===== src/rtl/rpspmc_pkg.sv =====
// Shared types and sizing helpers for the RPSPMC sample-rate converters.
package rpspmc_pkg;

  typedef enum logic [1:0] {
    EMPTY = 2'd0,
    HOLD  = 2'd1,
    RUN   = 2'd2
  } state_t;

  // Accumulator holds sample<<INTERP_L plus one guard bit for the ramp sum.
  function automatic int acc_width(input int sample_width, input int interp_l);
    return sample_width + interp_l + 1;
  endfunction

endpackage


===== src/rtl/interp_step_acc.sv =====
// Ramp accumulator for the interpolator: holds acc/delta/step count and
// produces the output slice plus the end-of-segment indication.
module interp_step_acc
  import rpspmc_pkg::*;
#(
  parameter int SAXIS_TDATA_WIDTH = 32,
  parameter int MAXIS_TDATA_WIDTH = 32,
  parameter int INTERP_L          = 6
) (
  input  logic                                a_clk,
  input  logic                                reset,
  input  logic                                load_first,
  input  logic signed [SAXIS_TDATA_WIDTH-1:0] first_sample,
  input  logic                                load_seg,
  input  logic signed [SAXIS_TDATA_WIDTH-1:0] seg_next,
  input  logic signed [SAXIS_TDATA_WIDTH-1:0] seg_cur,
  input  logic                                step,
  input  logic                                halt,
  output logic                                last_step,
  output logic signed [MAXIS_TDATA_WIDTH-1:0] tdata
);

  localparam int AW = acc_width(SAXIS_TDATA_WIDTH, INTERP_L);
  localparam int DW = SAXIS_TDATA_WIDTH + 1;

  logic signed [AW-1:0]       acc;
  logic signed [DW-1:0]       delta;
  logic        [INTERP_L-1:0] k;

  logic signed [DW-1:0] seg_delta;
  logic signed [AW-1:0] acc_first;
  logic signed [AW-1:0] acc_next;

  assign seg_delta = DW'(seg_next) - DW'(seg_cur);
  assign acc_first = AW'(first_sample) <<< INTERP_L;
  assign acc_next  = acc + AW'(delta);

  // Later assignments win: a segment reload in the same cycle as the final
  // step restarts k and replaces delta while acc still takes that step.
  always_ff @(posedge a_clk) begin
    if (reset) begin
      acc   <= '0;
      delta <= '0;
      k     <= '0;
    end else begin
      if (load_first) begin
        acc   <= acc_first;
        delta <= '0;
        k     <= '0;
      end
      if (step) begin
        acc <= acc_next;
        k   <= k + INTERP_L'(1);
      end
      if (load_seg) begin
        delta <= seg_delta;
        k     <= '0;
      end
      if (halt) begin
        delta <= '0;
      end
    end
  end

  assign last_step = &k;
  assign tdata     = acc[INTERP_L+SAXIS_TDATA_WIDTH-1 -: MAXIS_TDATA_WIDTH];

endmodule


===== src/rtl/axis_fir_interp.sv =====
// Linear interpolator: expands each low-rate AXIS sample into 2^INTERP_L
// ramp steps paced by next_dv, with a one-entry look-ahead input buffer.
//
// state | meaning
// EMPTY | no sample seen since reset; output invalid
// HOLD  | output parked at x_cur, waiting for a buffered sample
// RUN   | stepping acc from previous sample toward x_cur on each next_dv
module axis_fir_interp
  import rpspmc_pkg::*;
#(
  parameter int SAXIS_TDATA_WIDTH = 32,
  parameter int MAXIS_TDATA_WIDTH = 32,
  parameter int INTERP_L          = 6
) (
  input  logic                                a_clk,
  input  logic                                reset,
  input  logic                                next_dv,
  input  logic signed [SAXIS_TDATA_WIDTH-1:0] S_AXIS_tdata,
  input  logic                                S_AXIS_tvalid,
  output logic                                S_AXIS_tready,
  output logic signed [MAXIS_TDATA_WIDTH-1:0] M_AXIS_tdata,
  output logic                                M_AXIS_tvalid,
  output logic                                underrun
);

  state_t state, state_nxt;

  logic signed [SAXIS_TDATA_WIDTH-1:0] x_cur;
  logic signed [SAXIS_TDATA_WIDTH-1:0] next_buf;
  logic                                next_full;
  logic                                out_valid;
  logic                                underrun_q;

  logic accept;
  logic load_first;
  logic load_seg;
  logic step;
  logic halt;
  logic consume;
  logic set_underrun;
  logic last_step;

  assign S_AXIS_tready = !next_full;
  assign accept        = S_AXIS_tvalid && !next_full;
  assign M_AXIS_tvalid = out_valid;
  assign underrun      = underrun_q;

  always_comb begin
    state_nxt    = state;
    load_first   = 1'b0;
    load_seg     = 1'b0;
    step         = 1'b0;
    halt         = 1'b0;
    consume      = 1'b0;
    set_underrun = 1'b0;
    case (state)
      EMPTY: begin
        if (accept) begin
          load_first = 1'b1;
          state_nxt  = HOLD;
        end
      end
      HOLD: begin
        if (next_dv && next_full) begin
          load_seg  = 1'b1;
          consume   = 1'b1;
          state_nxt = RUN;
        end
      end
      RUN: begin
        if (next_dv) begin
          step = 1'b1;
          if (last_step) begin
            if (next_full) begin
              load_seg = 1'b1;
              consume  = 1'b1;
            end else begin
              halt         = 1'b1;
              set_underrun = 1'b1;
              state_nxt    = HOLD;
            end
          end
        end
      end
      default: state_nxt = EMPTY;
    endcase
  end

  // The very first sample goes straight to x_cur; later ones wait in next_buf.
  always_ff @(posedge a_clk) begin
    if (reset) begin
      state      <= EMPTY;
      x_cur      <= '0;
      next_buf   <= '0;
      next_full  <= 1'b0;
      out_valid  <= 1'b0;
      underrun_q <= 1'b0;
    end else begin
      state <= state_nxt;
      if (load_first) begin
        x_cur     <= S_AXIS_tdata;
        out_valid <= 1'b1;
      end
      if (accept && state != EMPTY) begin
        next_buf  <= S_AXIS_tdata;
        next_full <= 1'b1;
      end
      if (consume) begin
        x_cur     <= next_buf;
        next_full <= 1'b0;
      end
      if (set_underrun) begin
        underrun_q <= 1'b1;
      end
    end
  end

  interp_step_acc #(
    .SAXIS_TDATA_WIDTH(SAXIS_TDATA_WIDTH),
    .MAXIS_TDATA_WIDTH(MAXIS_TDATA_WIDTH),
    .INTERP_L         (INTERP_L)
  ) u_step_acc (
    .a_clk       (a_clk),
    .reset       (reset),
    .load_first  (load_first),
    .first_sample(S_AXIS_tdata),
    .load_seg    (load_seg),
    .seg_next    (next_buf),
    .seg_cur     (x_cur),
    .step        (step),
    .halt        (halt),
    .last_step   (last_step),
    .tdata       (M_AXIS_tdata)
  );

endmodule


===== config.mk =====
export PLATFORM = asap7
export DESIGN_NAME = axis_fir_interp
export DESIGN_NICKNAME = d
export VERILOG_FILES = /design/src/rtl/rpspmc_pkg.sv /design/src/rtl/interp_step_acc.sv /design/src/rtl/axis_fir_interp.sv
export SDC_FILE = /design/constraint.sdc
export NUM_CORES = 1
export LEC_CHECK = 0
export ABC_AREA = 1
export BUFFER_PORTS_ARGS = -buffer_cell BUFx2_ASAP7_75t_R
export CORE_MARGIN = 1.2
export CORE_UTILIZATION = 35
export CORNER = TC
export CTS_BUF_LIST = BUFx8_ASAP7_75t_R
export DETAILED_ROUTE_END_ITERATION = 8
export SYNTH_ARGS = -nofsm -noshare
export SYNTH_HDL_FRONTEND = slang
export SYNTH_SLANG_ARGS = --single-unit

===== constraint.sdc =====
# times in ps, capacitances in fF
create_clock -name a_clk -period 314 [get_ports a_clk]
set_input_delay 62.8 -clock a_clk [delete_from_list [all_inputs] [get_ports a_clk]]
set_output_delay 62.8 -clock a_clk [all_outputs]
set_load 3 [all_outputs]

===== asap7_excerpts/config.mk =====
# From asap7/config.mk (excerpt)
# A value set with ?= is a default, which the design's own settings replace.
export DONT_USE_CELLS          = *x1p*_ASAP7* *xp*_ASAP7*
export DONT_USE_CELLS          += SDF* ICG*
export IO_PLACER_H             ?= M4
export IO_PLACER_V             ?= M5
export PLACE_DENSITY ?= 0.60
export MIN_ROUTING_LAYER       ?= M2
export MIN_CLK_ROUTING_LAYER   ?= M4
export MAX_ROUTING_LAYER       ?= M7

===== asap7_excerpts/tech.lef =====
# From asap7/lef/asap7_tech_1x_201209.lef (excerpt)
LAYER M2
  TYPE ROUTING ;
  DIRECTION HORIZONTAL ;
  WIDTH 0.018 ;
  PITCH 0.045 0.036 ;
END M2
LAYER M3
  TYPE ROUTING ;
  DIRECTION VERTICAL ;
  PITCH 0.036 ;
  WIDTH 0.018 ;
END M3
LAYER M4
  TYPE ROUTING ;
  DIRECTION HORIZONTAL ;
  PITCH 0.048 ;
  WIDTH 0.024 ;
END M4
LAYER M5
  TYPE ROUTING ;
  DIRECTION VERTICAL ;
  PITCH 0.048 ;
  WIDTH 0.024 ;
END M5
LAYER M6
  TYPE ROUTING ;
  DIRECTION HORIZONTAL ;
  PITCH 0.064 ;
  WIDTH 0.032 ;
END M6
LAYER M7
  TYPE ROUTING ;
  DIRECTION VERTICAL ;
  PITCH 0.064 ;
  WIDTH 0.032 ;
  TYPE ROUTING ;
  DIRECTION VERTICAL ;
END M7
# From asap7/lef/asap7sc7p5t_28_R_1x_220121a.lef (excerpt)
SITE asap7sc7p5t
  CLASS CORE ;
  SIZE 0.054 BY 0.270 ;
END asap7sc7p5t

===== asap7_excerpts/setRC.tcl =====
# From asap7/setRC.tcl (excerpt)
# kohm/um and fF/um, for estimates until the routed wires are extracted.
set_layer_rc -layer M2 -resistance 4.62311E-02 -capacitance 1.84542E-01
set_layer_rc -layer M3 -resistance 3.63251E-02 -capacitance 1.53955E-01
set_layer_rc -layer M4 -resistance 2.03083E-02 -capacitance 1.89434E-01
set_layer_rc -layer M5 -resistance 1.93005E-02 -capacitance 1.71593E-01
set_layer_rc -layer M6 -resistance 1.18619E-02 -capacitance 1.76146E-01
set_layer_rc -layer M7 -resistance 1.25311E-02 -capacitance 1.47030E-01
set_wire_rc -signal -resistance 3.23151E-02 -capacitance 1.73323E-01
set_wire_rc -clock -resistance 5.13971E-02 -capacitance 1.44549E-01

===== asap7_excerpts/cells.lib =====
/* Excerpt of the cell library that the flow read, with its values unchanged. It holds, for a
   selection of cell families, the type with the most instances after synthesis of run 1. Some cells
   of the worst setup path after synthesis of run 1 are included. Some of that path's arcs have
   their delay table, with only the index points near the path's slews and loads. Where several
   tables fit an arc's edges, the slowest sets its delay; tables that set no delay on this path are
   left out. Further tables are examples, with their first few index points only. Units and nominal
   conditions, the same in each file, are given once. Other cells, attributes and tables are
   omitted. */
/* asap7/lib/NLDM/asap7sc7p5t_INVBUF_RVT_TT_nldm_220122.lib.gz */
library (asap7sc7p5t_INVBUF_RVT_TT_nldm_211120) {
  delay_model : table_lookup;
  capacitive_load_unit (1,ff);
  leakage_power_unit : "1pW";
  time_unit : "1ps";
  voltage_unit : "1V";
  nom_temperature : 25;
  nom_voltage : 0.7;
  operating_conditions (PVT_0P7V_25C) {
    process : 1;
    temperature : 25;
    voltage : 0.7;
  }
  cell (INVx1_ASAP7_75t_R) {
    area : 0.04374;
    leakage_power () {
      value : 51.1588;
    }
    pin (Y) {
      direction : output;
      function : "!A";
    }
    pin (A) {
      direction : input;
      capacitance : 0.619928;
    }
  }
}
/* asap7/lib/NLDM/asap7sc7p5t_OA_RVT_TT_nldm_211120.lib.gz */
library (asap7sc7p5t_OA_RVT_TT_nldm_211120) {
  lu_table_template (delay_template_7x7_x1) {
    variable_1 : input_net_transition;
    variable_2 : total_output_net_capacitance;
  }
  cell (OA21x2_ASAP7_75t_R) {
    area : 0.10206;
    pin (Y) {
      direction : output;
      function : "(A1 * B) + (A2 * B)";
      timing () {
        related_pin : "A1";
        timing_sense : positive_unate;
        timing_type : combinational;
        cell_rise (delay_template_7x7_x1) {
          index_1 ("5, 10");
          index_2 ("1.44, 2.88");
          values ( \
            "21.0349, 24.7127", \
            "22.5516, 26.2269" \
          );
        }
      }
    }
    pin (A1) {
      direction : input;
      capacitance : 0.554684;
    }
    pin (A2) {
      direction : input;
      capacitance : 0.584891;
    }
    pin (B) {
      direction : input;
      capacitance : 0.572654;
    }
  }
}
/* asap7/lib/NLDM/asap7sc7p5t_SEQ_RVT_TT_nldm_220123.lib */
library (asap7sc7p5t_SEQ_RVT_TT_nldm_220123) {
  lu_table_template (delay_template_7x7) {
    variable_1 : input_net_transition;
    variable_2 : total_output_net_capacitance;
  }
  cell (DFFHQNx1_ASAP7_75t_R) {
    area : 0.2916;
    pin (QN) {
      direction : output;
      function : "IQN";
      timing () {
        related_pin : "CLK";
        timing_sense : non_unate;
        timing_type : rising_edge;
        cell_rise (delay_template_7x7) {
          index_1 ("5, 10, 20");
          index_2 ("1.44, 2.88, 5.76");
          values ( \
            "51.7585, 59.6949, 73.0025", \
            "53.4897, 61.4278, 74.7336", \
            "56.7494, 64.6866, 77.9935" \
          );
        }
      }
    }
    pin (CLK) {
      direction : input;
      capacitance : 0.474736;
    }
    pin (D) {
      direction : input;
      capacitance : 0.558822;
    }
    ff (IQN,IQNN) {
      clocked_on : "CLK";
      next_state : "!D";
    }
  }
}
/* asap7/lib/NLDM/asap7sc7p5t_SIMPLE_RVT_TT_nldm_211120.lib.gz */
library (asap7sc7p5t_SIMPLE_RVT_TT_nldm_211120) {
  lu_table_template (delay_template_7x7_x1) {
    variable_1 : input_net_transition;
    variable_2 : total_output_net_capacitance;
  }
  power_lut_template (power_template_7x7_x1) {
    variable_1 : input_transition_time;
    variable_2 : total_output_net_capacitance;
  }
  cell (FAx1_ASAP7_75t_R) {
    area : 0.20412;
    pin (CON) {
      direction : output;
      function : "(!A * !B) + (!A * !CI) + (!B * !CI)";
      timing () {
        related_pin : "A";
        timing_sense : negative_unate;
        timing_type : combinational;
        when : "(B * !CI)";
        cell_rise (delay_template_7x7_x1) {
          index_1 ("10, 20, 40");
          index_2 ("1.44, 2.88");
          values ( \
            "26.8016, 38.1244", \
            "29.6903, 41.0582", \
            "35.0914, 46.5197" \
          );
        }
      }
    }
    pin (SN) {
      direction : output;
      function : "(A * B * !CI) + (A * !B * CI) + (!A * B * CI) + (!A * !B * !CI)";
    }
    pin (A) {
      direction : input;
      capacitance : 1.82696;
    }
    pin (B) {
      direction : input;
      capacitance : 1.99671;
    }
    pin (CI) {
      direction : input;
      capacitance : 1.49446;
    }
  }
  cell (NAND2x1_ASAP7_75t_R) {
    area : 0.08748;
    leakage_power () {
      value : 91.2355;
    }
    pin (Y) {
      direction : output;
      function : "(!A) + (!B)";
      timing () {
        related_pin : "B";
        timing_sense : negative_unate;
        timing_type : combinational;
        cell_rise (delay_template_7x7_x1) {
          index_1 ("20, 40");
          index_2 ("1.44, 2.88, 5.76");
          values ( \
            "16.7799, 22.6515, 34.1504", \
            "22.5123, 29.8862, 41.8162" \
          );
        }
      }
      internal_power () {
        related_pin : "B";
        rise_power (power_template_7x7_x1) {
          index_1 ("5, 10, 20");
          index_2 ("0.72, 1.44");
          values ( \
            "0.193895, 0.201608", \
            "0.186267, 0.19231", \
            "0.178721, 0.183319" \
          );
        }
      }
    }
    pin (A) {
      direction : input;
      capacitance : 0.990183;
    }
    pin (B) {
      direction : input;
      capacitance : 0.990331;
    }
  }
  cell (NOR2x1_ASAP7_75t_R) {
    area : 0.08748;
    leakage_power () {
      value : 82.0628;
    }
    pin (Y) {
      direction : output;
      function : "(!A * !B)";
    }
    pin (A) {
      direction : input;
      capacitance : 1.00136;
    }
    pin (B) {
      direction : input;
      capacitance : 1.01718;
    }
  }
  cell (XOR2x2_ASAP7_75t_R) {
    area : 0.16038;
    pin (Y) {
      direction : output;
      function : "(A * !B) + (!A * B)";
      timing () {
        related_pin : "A";
        timing_sense : negative_unate;
        timing_type : combinational;
        when : "B";
        cell_rise (delay_template_7x7_x1) {
          index_1 ("5, 10, 20");
          index_2 ("1.44, 2.88");
          values ( \
            "32.1664, 35.9781", \
            "33.7981, 37.603", \
            "37.0541, 40.8184" \
          );
        }
      }
    }
    pin (A) {
      direction : input;
      capacitance : 0.920837;
    }
    pin (B) {
      direction : input;
      capacitance : 0.972031;
    }
  }
}

# Cells and area after synthesis of run 1, for the excerpt's cell types
# synth_cells_by_type
cell	n	total_area_um2
INVx1	237	10.366
NAND2x1	163	14.259
NOR2x1	161	14.084
DFFHQNx1	146	42.574
OA21x2	87	8.879
XOR2x2	66	10.585
FAx1	2	0.408
types not in the excerpt (30)	814	85.293
total	1676	186.449

# Slew, load and delay along the worst setup path after synthesis of run 1
# No wires, ideal clock.
# synth_launch
path_type	register -> register
launch_clock_arrival_ps	0.0
# synth_arcs
cell	pins	edges	input_transition_ps	fanout	load_cap_fF	cell_delay_ps
DFFHQNx1	CLK->QN	rise->rise	0.0	4	3.96	63.0
INVx1	A->Y	rise->fall	46.0	3	3.98	30.1
FAx1	A->CON	fall->rise	35.7	2	1.80	36.8
INVx1	A->Y	rise->fall	53.9	3	2.48	25.4
NAND2x1	A->Y	fall->rise	28.6	2	1.37	21.2
OAI21x1	A2->Y	rise->fall	23.0	3	2.51	17.3
NAND2x1	B->Y	fall->rise	25.6	3	2.72	24.0
AOI21x1	A1->Y	rise->fall	31.8	2	1.47	17.7
OR2x2	B->Y	fall->fall	20.0	2	1.88	28.4
XOR2x2	A->Y	fall->rise	12.7	1	0.55	32.3
OA21x2	A1->Y	rise->rise	9.0	1	0.55	20.0
OA21x2	A1->Y	rise->rise	8.8	1	0.56	19.9
# synth_path_end
t_arrival_ps	336.1
required_ps	296.1
setup_slack_ps	-40.0

==> load_flow_metrics.sql, run 1 <==
INSERT INTO impl_metrics (metric_group, metric, value, unit) VALUES
('status', 'violations', 'setup timing', ''),
('synth', 'synth_seq_area_share', '22.8', '%'),
('clocking', 'clock_path_buffers', '2', ''),
('clocking', 'clock_tree.root_cell', 'BUFx8_ASAP7_75t_R', ''),
('synth', 'synth.ff_latch_count', '146', ''),
('synth', 'mappedNetlistArea', '186', 'µm²'),
('routing', 'number_of_optimization_iterations_in_the_first_detailed_route_pass', '4', ''),
('synth', 'synth.avg_cell_area', '0.111', 'µm²'),
('routing', 'routed_length_on_m3', '2260', 'µm'),
('critical_path', 'sort_of_element_at_the_end_of_the_critical_path', 'flop', ''),
('synth', 'ys_async_sr_fraction', '0', '%'),
('timing', 'max_slew.worst_pin.slew', '99.6', 'ps'),
('critical_path', 'timing.critical_path.fanout_max', '3', ''),
('routing', 'wl_m2', '1880', 'µm'),
('cells_and_area', 'area.growth.synth_to_final', '19.2', '%'),
('timing', 'hold_viol', '0', ''),
('critical_path', 'cp_data_required_time', '374', 'ps'),
('power', 'clock_power_share', '23.0', '%'),
('cells_and_area', 'insertedDiodeCount', '0', ''),
('synth', 'synth.distinct_cells', '37', ''),
('job', 'cap_violations', '0', ''),
('clocking', 'tritoncts', 'done', ''),
('timing', 'final.setup_skew', '4.98', 'ps'),
('critical_path', 'setup.worst_path.class', 'flop to flop', ''),
('placement', 'preCtsSetupSlack', '-19.4', 'ps'),
('power', 'share_seq_of_total_power', '34.4', '%'),
('clocking', 'clk_pin_slew_worst_paths', '18', 'ps'),
('timing', 'setup_viol', '69', ''),
('critical_path', 'critPathLaunchType', 'flop', ''),
('timing', 'relSlewSlack', '68.9', '%'),
('floorplanning', 'vertical_die_dimension', '25.5', 'µm'),
('routing', 'postRouteWirelength', '4530', 'µm'),
('cells_and_area', 'fillerInstances', '2706', ''),
('clocking', 'clock_sink_total', '146', ''),
('routing', 'route.antenna.remaining_nets', '0', ''),
('power', 'powerDensity', '8170', 'nW/µm²'),
('cells_and_area', 'leading_cell_types_in_the_layout_fill_and_taps_excluded', '230 x INVx1_ASAP7_75t_R, 209 x BUFx3_ASAP7_75t_R, 155 x AOI21x1_ASAP7_75t_R', ''),
('global_routing', 'gr-total-overflow', '0', ''),
('floorplanning', 'placement_rows', '84', ''),
('synth', 'postSynthNetCount', '1714', ''),
('timing', 'layout_setup_ws', '-18.1', 'ps'),
('routing', 'route.m4.wl', '281', 'µm'),
('synth', 'count_of_synthesis_stage_warnings_from_yosys', '1', ''),
('timing', 'max_freq', '3.01', 'GHz'),
('critical_path', 'crit_path_top_delay_cell', 'DFFHQNx1_ASAP7_75t_R', ''),
('clocking', 'holdBufCountCts', '0', ''),
('global_routing', 'fraction_of_m4_tracks_used_by_global_routing', '1.19', '%'),
('global_routing', 'grt_pass1_wl', '6990', 'µm'),
('critical_path', 'worst_ep_arrival_time', '392', 'ps'),
('timing', 'final-max-slew-violation-count', '0', ''),
('routing', 'detail_route.wl_per_cell', '2.16', 'µm'),
('cells_and_area', 'layout_commonest_cell', 'INVx1_ASAP7_75t_R', ''),
('power', 'static-leakage-power', '236', 'nW'),
('power', 'power', '1.82', 'mW'),
('status', 'status', 'finished with violations', ''),
('routing', 'detailroute.via_count', '14521', ''),
('cells_and_area', 'drive_gt1_share', '39.3', '%'),
('synth', 'synth_top_flop_cell', 'DFFHQNx1_ASAP7_75t_R', ''),
('floorplanning', 'die-area', '649', 'µm²'),
('power', 'net_sw_share', '36.5', '%'),
('routing', 'dr_iter_0_viols', '208', ''),
('global_routing', 'gr-max-usage-layer', 'M2', ''),
('timing', 'grt_setup_unrepaired', 'true', ''),
('placement', 'final_gp_congestion', '0.604', ''),
('global_routing', 'globalRoutem2Util', '20.3', '%'),
('clocking', 'worstSkewPairLatency', '66', 'ps'),
('global_routing', 'largest_net_degree_at_the_start_of_global_routing', '58', ''),
('power', 'internal-power', '1.15', 'mW'),
('critical_path', 'crit_path_cell_trace', 'NOR2x1 -> FAx1 -> INVx1 -> NAND2x1 -> OAI21x1 -> NAND2x1 -> AOI21x1 -> AOI21x1 -> XNOR2x2 -> OA21x2 -> OA21x2', ''),
('global_routing', 'first_global_vias', '13551', ''),
('power', 'switching_power_of_the_nets', '663', 'µW');
## state kept, by name, indices dropped and copies added (netlist names)
name,flops
u_step_acc.acc,38
state,2
next_full,1
next_buf,32
u_step_acc.delta,33
M_AXIS_tvalid,1
underrun,1
u_step_acc.k,6
x_cur,32
## cells in the mapped netlist (all sizes together), types with 44 or more instances
library cell | count | area (µm²)
BUF | 96 | 8.15
NOR2 | 163 | 14.4
INV | 241 | 10.6
OA21 | 87 | 8.88
OAI21 | 126 | 14.7
DFFHQN | 146 | 42.6
AO21 | 138 | 12.1
XOR2 | 66 | 10.6
AOI21 | 155 | 18.1
AND3 | 44 | 3.86
NAND2 | 164 | 14.4
AND2 | 97 | 8.54
## kinds of logic after synthesis
group | after synthesis | synth area share [%]
AO/OA/AOI/OAI | 549 | 31.7
AND/OR/NAND/NOR | 533 | 25.9
buffers and inverters | 337 | 10.1
flip-flops | 146 | 22.8
XOR/XNOR | 103 | 8.86
adder cells (fa/ha/maj) | 8 | 0.641
## per-stage QoR
stage / hold slack, ps / utilization [%] / cells
after CTS: 21.2 / 42.0 / 2089
final: 25.1 / 42.6 / 2101
after floorplan: 58.2 / - / 1676
after detailed placement: 60.9 / 40.3 / 2037
after global placement: 61.0 / 40.3 / 2037
after global routing: 19.4 / 42.6 / 2101
## area by class of cell
| cell class | count | area [µm²] | share of cell area, % |
|---|---|---|---|
| Timing Repair inverter | 1 | 0.117 | 0.0525 |
| Inverter | 241 | 10.8 | 4.88 |
| Timing Repair Buffer | 324 | 31.7 | 14.3 |
| Clock buffer | 17 | 2.97 | 1.34 |
| Tap cell | 168 | 4.90 | 2.21 |
| Sequential cell | 146 | 42.6 | 19.2 |
| Clock inverter | 11 | 0.860 | 0.387 |
| Multi-Input combinational cell | 1193 | 128 | 57.7 |
## per-layer routing
layer | share of wire (%) | vias up
M7 | 0 | -
M6 | 0 | 0
M5 | 2.5 | 0
M4 | 6.2 | 77
M3 | 50 | 550
M2 | 41 | 8012
M1 | - | 5882
## critical path: cells and delay by family, from the launching register on
family	cells	cell delay (ps)
AO/OA/AOI/OAI	5	109
flip-flops	1	57
AND/OR/NAND/NOR	3	67
buffers and inverters	1	21
adder cells (fa/ha/maj)	1	30
XOR/XNOR	1	41
## path summary, 6_finish.rpt
path                     start            endpoint  slack, ps  cells past startpoint
max          u_step_acc.acc[0]  u_step_acc.acc[20]        -18                     11
max reg2reg  u_step_acc.acc[0]  u_step_acc.acc[20]        -18                     11
min                      reset   u_step_acc.acc[3]         25                      2
min reg2reg    u_step_acc.k[4]     u_step_acc.k[4]         61                      1
## what timing repair did
action                                  4_1_cts  5_1_grt
cloned                                        2        3
pin swaps                                    76       60
setup buffers                                24       13
endpoints found under the setup margin       72       99
gates resized for setup                      52       37
## power by group through the flow
stage | sequential [mW] | clock (mW) | combinational (mW)
2_1_floorplan | 0.653 | 0 | 0.600
3_3_place_gp | 0.644 | 0 | 0.754
3_5_place_dp | 0.645 | 0 | 0.758
4_1_cts | 0.626 | 0.424 | 0.769
5_1_grt | 0.626 | 0.440 | 0.810
6_report | 0.625 | 0.417 | 0.773
Note: power is estimated with default switching activity, not from simulation.
==> run 2: changes to the inputs <==
--- a/config.mk
+++ b/config.mk
@@ -14,4 +14,6 @@
 export DETAILED_ROUTE_END_ITERATION = 8
 export SYNTH_ARGS = -nofsm -noshare
 export SYNTH_HDL_FRONTEND = slang
+export SYNTH_HIERARCHICAL = 1
+export SYNTH_MINIMUM_KEEP_SIZE = 0
 export SYNTH_SLANG_ARGS = --single-unit
==> load_flow_metrics.sql, run 2 <==
INSERT INTO impl_metrics (metric_group, metric, value, unit) VALUES
('synth', 'synth.top_cells.by_count', '311 x NAND2x1_ASAP7_75t_R, 308 x INVx1_ASAP7_75t_R, 230 x AOI21x1_ASAP7_75t_R, 148 x OAI21x1_ASAP7_75t_R, 146 x DFFHQNx1_ASAP7_75t_R', ''),
('clocking', 'clock_sink_total', '146', ''),
('critical_path', 'cp_data_required_time', '363', 'ps'),
('routing', 'route.antenna.remaining_nets', '0', ''),
('critical_path', 'sort_of_element_at_the_end_of_the_critical_path', 'flop', ''),
('cells_and_area', 'insertedDiodeCount', '0', ''),
('timing', 'final.setup_skew', '6.33', 'ps'),
('power', 'clock_power_share', '22.7', '%'),
('synth', 'synth_seq_area_share', '21.7', '%'),
('synth', 'postSynthNetCount', '1853', ''),
('global_routing', 'grt_use_total', '8.31', '%'),
('timing', 'setup_viol', '22', ''),
('synth', 'mappedNetlistArea', '196', 'µm²'),
('power', 'switching_power_of_the_nets', '735', 'µW'),
('critical_path', 'crit_path_cell_trace', 'NOR2x1 -> FAx1 -> BUFx3 -> NOR3x2 -> OAI21x1 -> AOI21x1 -> OAI21x1 -> NAND3x1 -> NAND2x1 -> OAI21x1 -> AOI21x1', ''),
('cells_and_area', 'largest_reg_flops', '38', ''),
('timing', 'post-route-period-util', '103', '%'),
('placement', 'io_buffer_count', '70', ''),
('power', 'power', '1.94', 'mW'),
('min_path', 'min-delay-path-class', 'input pin to flop', ''),
('power', 'internal-power', '1.21', 'mW'),
('job', 'cap_violations', '0', ''),
('floorplanning', 'vertical_die_dimension', '26.1', 'µm'),
('critical_path', 'worst_ep_arrival_time', '373', 'ps'),
('power', 'net_sw_share', '37.9', '%'),
('clocking', 'worstSkewPairLatency', '68', 'ps'),
('floorplanning', 'die-area', '681', 'µm²'),
('cells_and_area', 'top_register', 'u_step_acc/acc', ''),
('global_routing', 'use_m3', '16.3', '%'),
('routing', 'vias_per_cell', '6.66', ''),
('global_routing', 'largest_net_degree_at_the_start_of_global_routing', '51', ''),
('synth', 'synthMostInstantiatedCell', 'NAND2x1_ASAP7_75t_R', ''),
('critical_path', 'critPathLaunchType', 'flop', ''),
('critical_path', 'timing.critical_path.fanout_max', '3', ''),
('synth', 'synth_cells', '1815', ''),
('synth', 'ys_top_cells_by_area', 'DFFHQNx1_ASAP7_75t_R 22%, NAND2x1_ASAP7_75t_R 14%, AOI21x1_ASAP7_75t_R 14%, OAI21x1_ASAP7_75t_R 8.8%, INVx1_ASAP7_75t_R 6.9%', ''),
('power', 'p_comb_share', '45.2', '%'),
('synth', 'synth.avg_cell_area', '0.108', 'µm²'),
('synth', 'ys_async_sr_fraction', '0', '%'),
('floorplanning', 'placement_rows', '87', ''),
('cells_and_area', 'leading_cell_types_in_the_layout_fill_and_taps_excluded', '301 x NAND2x1_ASAP7_75t_R, 292 x INVx1_ASAP7_75t_R, 230 x AOI21x1_ASAP7_75t_R', ''),
('clocking', 'cts-htree-levels', '4', ''),
('synth', 'synth.ff_latch_count', '146', ''),
('global_routing', 'first_global_vias', '13705', ''),
('placement', 'final_gp_congestion', '0.610', ''),
('clocking', 'clock_tree.root_cell', 'BUFx8_ASAP7_75t_R', ''),
('timing', 'max_freq', '3.09', 'GHz'),
('floorplanning', 'die_width', '26.1', 'µm'),
('cells_and_area', 'finish.utilization', '41.5', '%'),
('synth', 'count_of_synthesis_stage_warnings_from_yosys', '33', ''),
('timing', 'period_minus_slack', '324', 'ps'),
('timing', 'final-max-slew-violation-count', '0', ''),
('power', 'powerDensity', '8440', 'nW/µm²'),
('status', 'violations', 'setup timing', ''),
('global_routing', 'fraction_of_m4_tracks_used_by_global_routing', '1.63', '%'),
('clocking', 'clk_pin_slew_worst_paths', '19', 'ps'),
('critical_path', 'cpLargestDelayFamily', 'compound AO/OA/AOI/OAI gates', ''),
('critical_path', 'timing.critical_path.buf_inv', '1', ''),
('cells_and_area', 'layout_commonest_cell', 'NAND2x1_ASAP7_75t_R', ''),
('routing', 'detailroute.via_count', '14932', ''),
('cells_and_area', 'registers_with_the_most_flip_flops', 'u_step_acc/acc: 38 flops, u_step_acc/delta: 33 flops', ''),
('synth', 'synth_top_flop_cell', 'DFFHQNx1_ASAP7_75t_R', ''),
('floorplanning', 'coreArea', '554', 'µm²'),
('power', 'static-leakage-power', '232', 'nW'),
('global_routing', 'gr-max-usage-layer', 'M2', ''),
('routing', 'number_of_drc_violations_after_detailed_routing', '0', ''),
('clocking', 'numCtsBuffers', '17', ''),
('routing', 'dr_iter_0_viols', '115', ''),
('status', 'status', 'finished with violations', ''),
('timing', 'grt_setup_unrepaired', 'true', ''),
('placement', 'dp_hpwl', '3870', 'µm'),
('routing', 'detail_route.wl_per_cell', '2.08', 'µm'),
('cells_and_area', 'final_nets', '2094', ''),
('critical_path', 'crit_path_top_delay_cell', 'DFFHQNx1_ASAP7_75t_R', ''),
('critical_path', 'setup.worst_path.class', 'flop to flop', ''),
('timing', 'layout_setup_ws', '-9.99', 'ps'),
('synth', 'yosysTopAreaCellShare', '21.7', '%'),
('synth', 'synth_largest_area_cell', 'DFFHQNx1_ASAP7_75t_R', ''),
('routing', 'postRouteWirelength', '4680', 'µm'),
('timing', 'relSlewSlack', '44.8', '%'),
('global_routing', 'grt_pass1_wl', '7150', 'µm'),
('power', 'worst_supply_voltage_drop_on_vdd', '2.73', 'mV'),
('routing', 'number_of_optimization_iterations_in_the_first_detailed_route_pass', '4', ''),
('clocking', 'holdBufCountCts', '0', ''),
('floorplanning', 'io-pin-count', '71', ''),
('placement', 'preCtsSetupSlack', '-5.16', 'ps'),
('timing', 'hold_viol', '0', ''),
('global_routing', 'globalRoutem2Util', '20.6', '%'),
('cells_and_area', 'area.growth.synth_to_final', '17.0', '%'),
('floorplanning', 'start_util', '35.4', '%'),
('timing', 'max_slew.worst_pin.slew', '177', 'ps'),
('global_routing', 'gr-total-overflow', '0', ''),
('critical_path', 'crit_path_frequent_cell', 'OAI21x1_ASAP7_75t_R', ''),
('clocking', 'tritoncts', 'done', ''),
('cells_and_area', 'drive_gt1_share', '32.4', '%'),
('synth', 'synth.distinct_cells', '36', ''),
('power', 'share_seq_of_total_power', '32.1', '%'),
('clocking', 'clock_path_buffers', '2', ''),
('critical_path', 'critical-path-max-stage-delay', '58', 'ps');
[run 2: changes by cell type in the layout (fill, tap and decap cells not counted), sizes merged, moves of 6 or more]
cell	previous run	this run
NAND2	164	314
AOI21	155	230
INV	253	327
OA21	87	20
AO21	138	94
AND3	44	13
NOR2	163	136
OAI21	126	148
OA211	29	40
OR2	19	8
XOR2	66	56
XNOR2	37	45
BUF	341	335
[run 2: worst paths after layout]
| kind | start | end | slack, ps | cells after the start |
|---|---|---|---|---|
| worst max register to register | u_step_acc/acc[0] | u_step_acc/acc[26] | -10 | 11 |
| worst max-delay path | u_step_acc/acc[0] | u_step_acc/acc[26] | -10 | 11 |
| worst min register to register | underrun | underrun | 68 | 2 |
| worst min-delay path | reset | u_step_acc/acc[8] | 27 | 2 |
[run 2: cell type report]
class	count	area [µm²]
clock buffer	18	3.15
fill	2802	324
timing repair buffer	317	29.2
clock inverter	14	1.08
sequential	146	42.6
tap	174	5.07
multi-input combinational	1261	135
inverter	313	14.0
[run 2: kinds of logic (layout without fill, tap and decap cells)]
group / count (synthesis) / in the layout / synth area share [%]
compound gates: 542 / 542 / 30.8
xor+xnor: 101 / 101 / 8.26
fa+ha+maj: 8 / 8 / 0.608
flops: 146 / 146 / 21.7
buf+inv: 408 / 662 / 10.7
simple gates: 610 / 610 / 28.0
[run 2: per-stage QoR]
step / std cells / hold slack (ps) / area (µm²) / TNS (ps)
4_1_cts: 2205 / 22.0 / 225 / -100
3_5_place_dp: 2153 / 67.3 / 218 / -78.4
6_report: 2243 / 26.6 / 230 / -101
3_3_place_gp: 2153 / 66.9 / 218 / -32.2
2_1_floorplan: 1815 / 68.2 / 197 / -1218
5_1_grt: 2243 / 23.0 / 230 / -359
[run 2: per-layer routing]
metal / vias to the layer above / wire length [µm]
M6: 0 / 0
M1: 6180 / -
M2: 8138 / 2040
M3: 545 / 2240
M5: 0 / 102
M7: - / 0
M4: 69 / 296
[run 2: power by group through the flow]
stage	sequential [mW]	combinational, mW	clock [mW]
4_1_cts	0.624	0.854	0.446
5_1_grt	0.625	0.920	0.463
6_report	0.624	0.877	0.440
3_3_place_gp	0.642	0.832	0
3_5_place_dp	0.643	0.835	0
2_1_floorplan	0.648	0.667	0
[run 2: worst reg2reg max path, stage by stage (launching register included)]
cell,delay (ps)
DFFHQNx1_ASAP7_75t_R,58
NOR2x1_ASAP7_75t_R,24
FAx1_ASAP7_75t_R,45
BUFx3_ASAP7_75t_R,36
NOR3x2_ASAP7_75t_R,16
OAI21x1_ASAP7_75t_R,21
AOI21x1_ASAP7_75t_R,26
OAI21x1_ASAP7_75t_R,22
NAND3x1_ASAP7_75t_R,12
NAND2x1_ASAP7_75t_R,19
OAI21x1_ASAP7_75t_R,14
AOI21x1_ASAP7_75t_R,14
[run 2: repair_timing]
item                                    4_1_cts  5_1_grt
setup buffers                                20       38
endpoints found under the setup margin       47       72
resized for setup                            15       32
cloned                                        0        1
endpoints found under the hold margin         0        0
pin swaps                                    48       87
==> run 3: changes to the inputs <==
--- a/config.mk
+++ b/config.mk
@@ -8,10 +8,10 @@
 export ABC_AREA = 1
 export BUFFER_PORTS_ARGS = -buffer_cell BUFx2_ASAP7_75t_R
 export CORE_MARGIN = 1.2
-export CORE_UTILIZATION = 35
+export CORE_UTILIZATION = 55
 export CORNER = TC
-export CTS_BUF_LIST = BUFx8_ASAP7_75t_R
 export DETAILED_ROUTE_END_ITERATION = 8
+export PLACE_DENSITY = 0.77
 export SYNTH_ARGS = -nofsm -noshare
 export SYNTH_HDL_FRONTEND = slang
 export SYNTH_HIERARCHICAL = 1
==> load_flow_metrics.sql, run 3 (synthesized netlist as in run 2, its figures left out) <==
INSERT INTO impl_metrics (metric_group, metric, value, unit) VALUES
('status', 'status', 'finished with violations', ''),
('status', 'violations', 'setup timing', ''),
('critical_path', 'timing.rr.start', 'u_step_acc/delta[3]', ''),
('cells_and_area', 'fillerInstances', '1772', ''),
('critical_path', 'worst_ep_arrival_time', '398', 'ps'),
('job', 'cap_violations', '0', ''),
('critical_path', 'cpLargestDelayFamily', 'compound AO/OA/AOI/OAI gates', ''),
('min_path', 'min-delay-path-class', 'input pin to flop', ''),
('clocking', 'cts-htree-levels', '4', ''),
('critical_path', 'setup.worst_path.class', 'flop to flop', ''),
('critical_path', 'sort_of_element_at_the_end_of_the_critical_path', 'flop', ''),
('power', 'static-leakage-power', '233', 'nW'),
('clocking', 'clock_tree.root_cell', 'BUFx4_ASAP7_75t_R', ''),
('placement', 'place_inst', '2097', ''),
('critical_path', 'register_to_register_path_depth', '12', ''),
('critical_path', 'critical-path-max-stage-delay', '74', 'ps'),
('clocking', 'tritoncts', 'done', ''),
('floorplanning', 'vertical_die_dimension', '21.3', 'µm'),
('global_routing', 'largest_net_degree_at_the_start_of_global_routing', '51', ''),
('routing', 'postRouteWirelength', '4480', 'µm'),
('floorplanning', 'coreArea', '351', 'µm²'),
('critical_path', 'crit_path_cell_trace', 'XOR2x2 -> NAND2x1 -> BUFx3 -> NOR2x1 -> NAND2x1 -> AOI21x1 -> OAI21x1 -> AOI21x1 -> OAI21x1 -> NAND2x1 -> OAI21x1 -> AOI21x1', ''),
('global_routing', 'first_global_vias', '14096', ''),
('placement', 'final_gp_congestion', '0.622', ''),
('routing', 'dr_iter_0_viols', '204', ''),
('global_routing', 'gr-total-overflow', '0', ''),
('routing', 'detail_route.wl_per_cell', '2.05', 'µm'),
('power', 'power', '2.11', 'mW'),
('min_path', 'worst_hold_path.endpoint', 'next_buf[14]', ''),
('power', 'powerDensity', '9200', 'nW/µm²'),
('cells_and_area', 'multi_input_comb_area', '135', 'µm²'),
('cells_and_area', 'drive_gt1_share', '31.9', '%'),
('timing', 'relSlewSlack', '57.9', '%'),
('timing', 'period_minus_slack', '329', 'ps'),
('critical_path', 'cp_data_required_time', '383', 'ps'),
('cells_and_area', 'largest_reg_flops', '38', ''),
('timing', 'grt_setup_unrepaired', 'true', ''),
('clocking', 'holdBufCountCts', '0', ''),
('cells_and_area', 'final_cell_count_no_fill', '2190', ''),
('placement', 'dp_hpwl', '3530', 'µm'),
('clocking', 'clk_pin_slew_worst_paths', '16', 'ps'),
('timing', 'post-route-period-util', '105', '%'),
('power', 'worst_supply_voltage_drop_on_vdd', '4.37', 'mV'),
('cells_and_area', 'registers_with_the_most_flip_flops', 'u_step_acc/acc: 38 flops, u_step_acc/delta: 33 flops', ''),
('floorplanning', 'placement_rows', '69', ''),
('floorplanning', 'io-pin-count', '71', ''),
('routing', 'number_of_drc_violations_after_detailed_routing', '0', ''),
('routing', 'number_of_optimization_iterations_in_the_first_detailed_route_pass', '4', ''),
('min_path', 'worstHoldStart', 'S_AXIS_tdata[14]', ''),
('timing', 'max_freq', '3.04', 'GHz'),
('floorplanning', 'die-area', '454', 'µm²'),
('critical_path', 'crit_path_top_delay_cell', 'DFFHQNx2_ASAP7_75t_R', ''),
('clocking', 'clock_sink_total', '146', ''),
('critical_path', 'timing.critical_path.fanout_max', '5', ''),
('cells_and_area', 'layout_commonest_cell', 'NAND2x1_ASAP7_75t_R', ''),
('min_path', 'worst_hold_path.num_cells', '2', ''),
('timing', 'max_slew.worst_pin.slew', '135', 'ps'),
('clocking', 'worstSkewPairLatency', '90', 'ps'),
('timing', 'final.setup_skew', '8.03', 'ps'),
('routing', 'vias_per_cell', '7.02', ''),
('routing', 'detailroute.via_count', '15372', ''),
('cells_and_area', 'insertedDiodeCount', '0', ''),
('global_routing', 'grt_use_total', '11.7', '%'),
('cells_and_area', 'ff_latch_area', '42.6', 'µm²'),
('critical_path', 'timing.critical_path.buf_inv', '1', ''),
('timing', 'final-max-slew-violation-count', '0', ''),
('floorplanning', 'start_util', '56.0', '%'),
('placement', 'io_buffer_count', '70', ''),
('global_routing', 'grt_pass1_wl', '6930', 'µm'),
('critical_path', 'timing.reg2reg.setup_slack', '-15', 'ps'),
('cells_and_area', 'leading_cell_types_in_the_layout_fill_and_taps_excluded', '301 x NAND2x1_ASAP7_75t_R, 292 x INVx1_ASAP7_75t_R, 230 x AOI21x1_ASAP7_75t_R', ''),
('clocking', 'numCtsBuffers', '17', ''),
('floorplanning', 'die_width', '21.3', 'µm'),
('timing', 'timing.setup.tns', '-121', 'ps'),
('timing', 'layout_setup_ws', '-15.0', 'ps'),
('routing', 'route.antenna.remaining_nets', '0', ''),
('timing', 'hold_ws', '9.67', 'ps'),
('cells_and_area', 'area.growth.synth_to_final', '16.6', '%'),
('critical_path', 'critPathLaunchType', 'flop', ''),
('timing', 'hold_viol', '0', ''),
('clocking', 'clock_path_buffers', '2', ''),
('cells_and_area', 'final_nets', '2077', ''),
('cells_and_area', 'top_register', 'u_step_acc/acc', ''),
('timing', 'setup_viol', '21', ''),
('critical_path', 'r2r-end', 'u_step_acc/acc[30]', '');
==> run 3: changes by cell type in the layout (fill, tap and decap cells not counted), sizes merged <==
cell	delta
BUF	-11
INV	-6
==> run 3: how the worst max path moves through the flow <==
stage	depth (start not counted)	startpoint	end
floorplan	11	u_step_acc/k[0]	u_step_acc/delta[1]
global placement	13	next_buf[6]	u_step_acc/delta[20]
detailed placement	10	u_step_acc/acc[6]	u_step_acc/acc[19]
CTS	12	u_step_acc/delta[3]	u_step_acc/acc[26]
global route	12	u_step_acc/delta[3]	u_step_acc/acc[34]
finish	12	u_step_acc/delta[3]	u_step_acc/acc[30]
==> run 3: timing repair <==
item	4_1_cts	5_1_grt
pin swaps	52	87
cloned	0	6
gates resized for setup	22	43
setup endpoints to repair	71	78
setup buffers	21	34
==> run 3: per-stage QoR <==
stage / setup WS, ps / instance area [µm²] / util (%)
after floorplan: -42.7 / 197 / -
after global placement: -1.73 / 215 / 61.2
after detailed placement: -6.71 / 215 / 61.2
after CTS: -11.3 / 224 / 63.7
after global routing: -22.2 / 229 / 65.3
final: -15.0 / 229 / 65.3
==> run 3: report_power, final <==
| group | total [mW] | internal, mW | switching [mW] |
|---|---|---|---|
| sequential | 0.625 | 0.603 | 0.0217 |
| clock | 0.607 | 0.365 | 0.242 |
| combinational | 0.877 | 0.390 | 0.487 |
| total | 2.11 | 1.36 | 0.750 |
==> run 3: area by class of cell <==
| type | count | area share, % |
|---|---|---|
| Clock buffer | 24 | 2.30 |
| Tap cell | 138 | 1.76 |
| Multi-Input combinational cell | 1261 | 58.8 |
| Sequential cell | 146 | 18.6 |
| Clock inverter | 8 | 0.293 |
| Timing Repair Buffer | 300 | 12.1 |
| Inverter | 313 | 6.13 |
==> run 3: worst reg2reg max path: cells and delay by family (launching register included) <==
kind	cells	stage delay [ps]
compound gates	6	109
flops	1	74
simple gates	4	59
xor+xnor	1	47
buf+inv	1	22
==> run 3: metal layers <==
metal,GRT usage [%],vias to the layer above,wire [µm]
M7,0,-,0
M6,0,0,0
M5,1.95,0,69
M4,2.86,73,457
M3,23.6,820,2220
M2,28.5,8334,1740
M1,-,6145,-
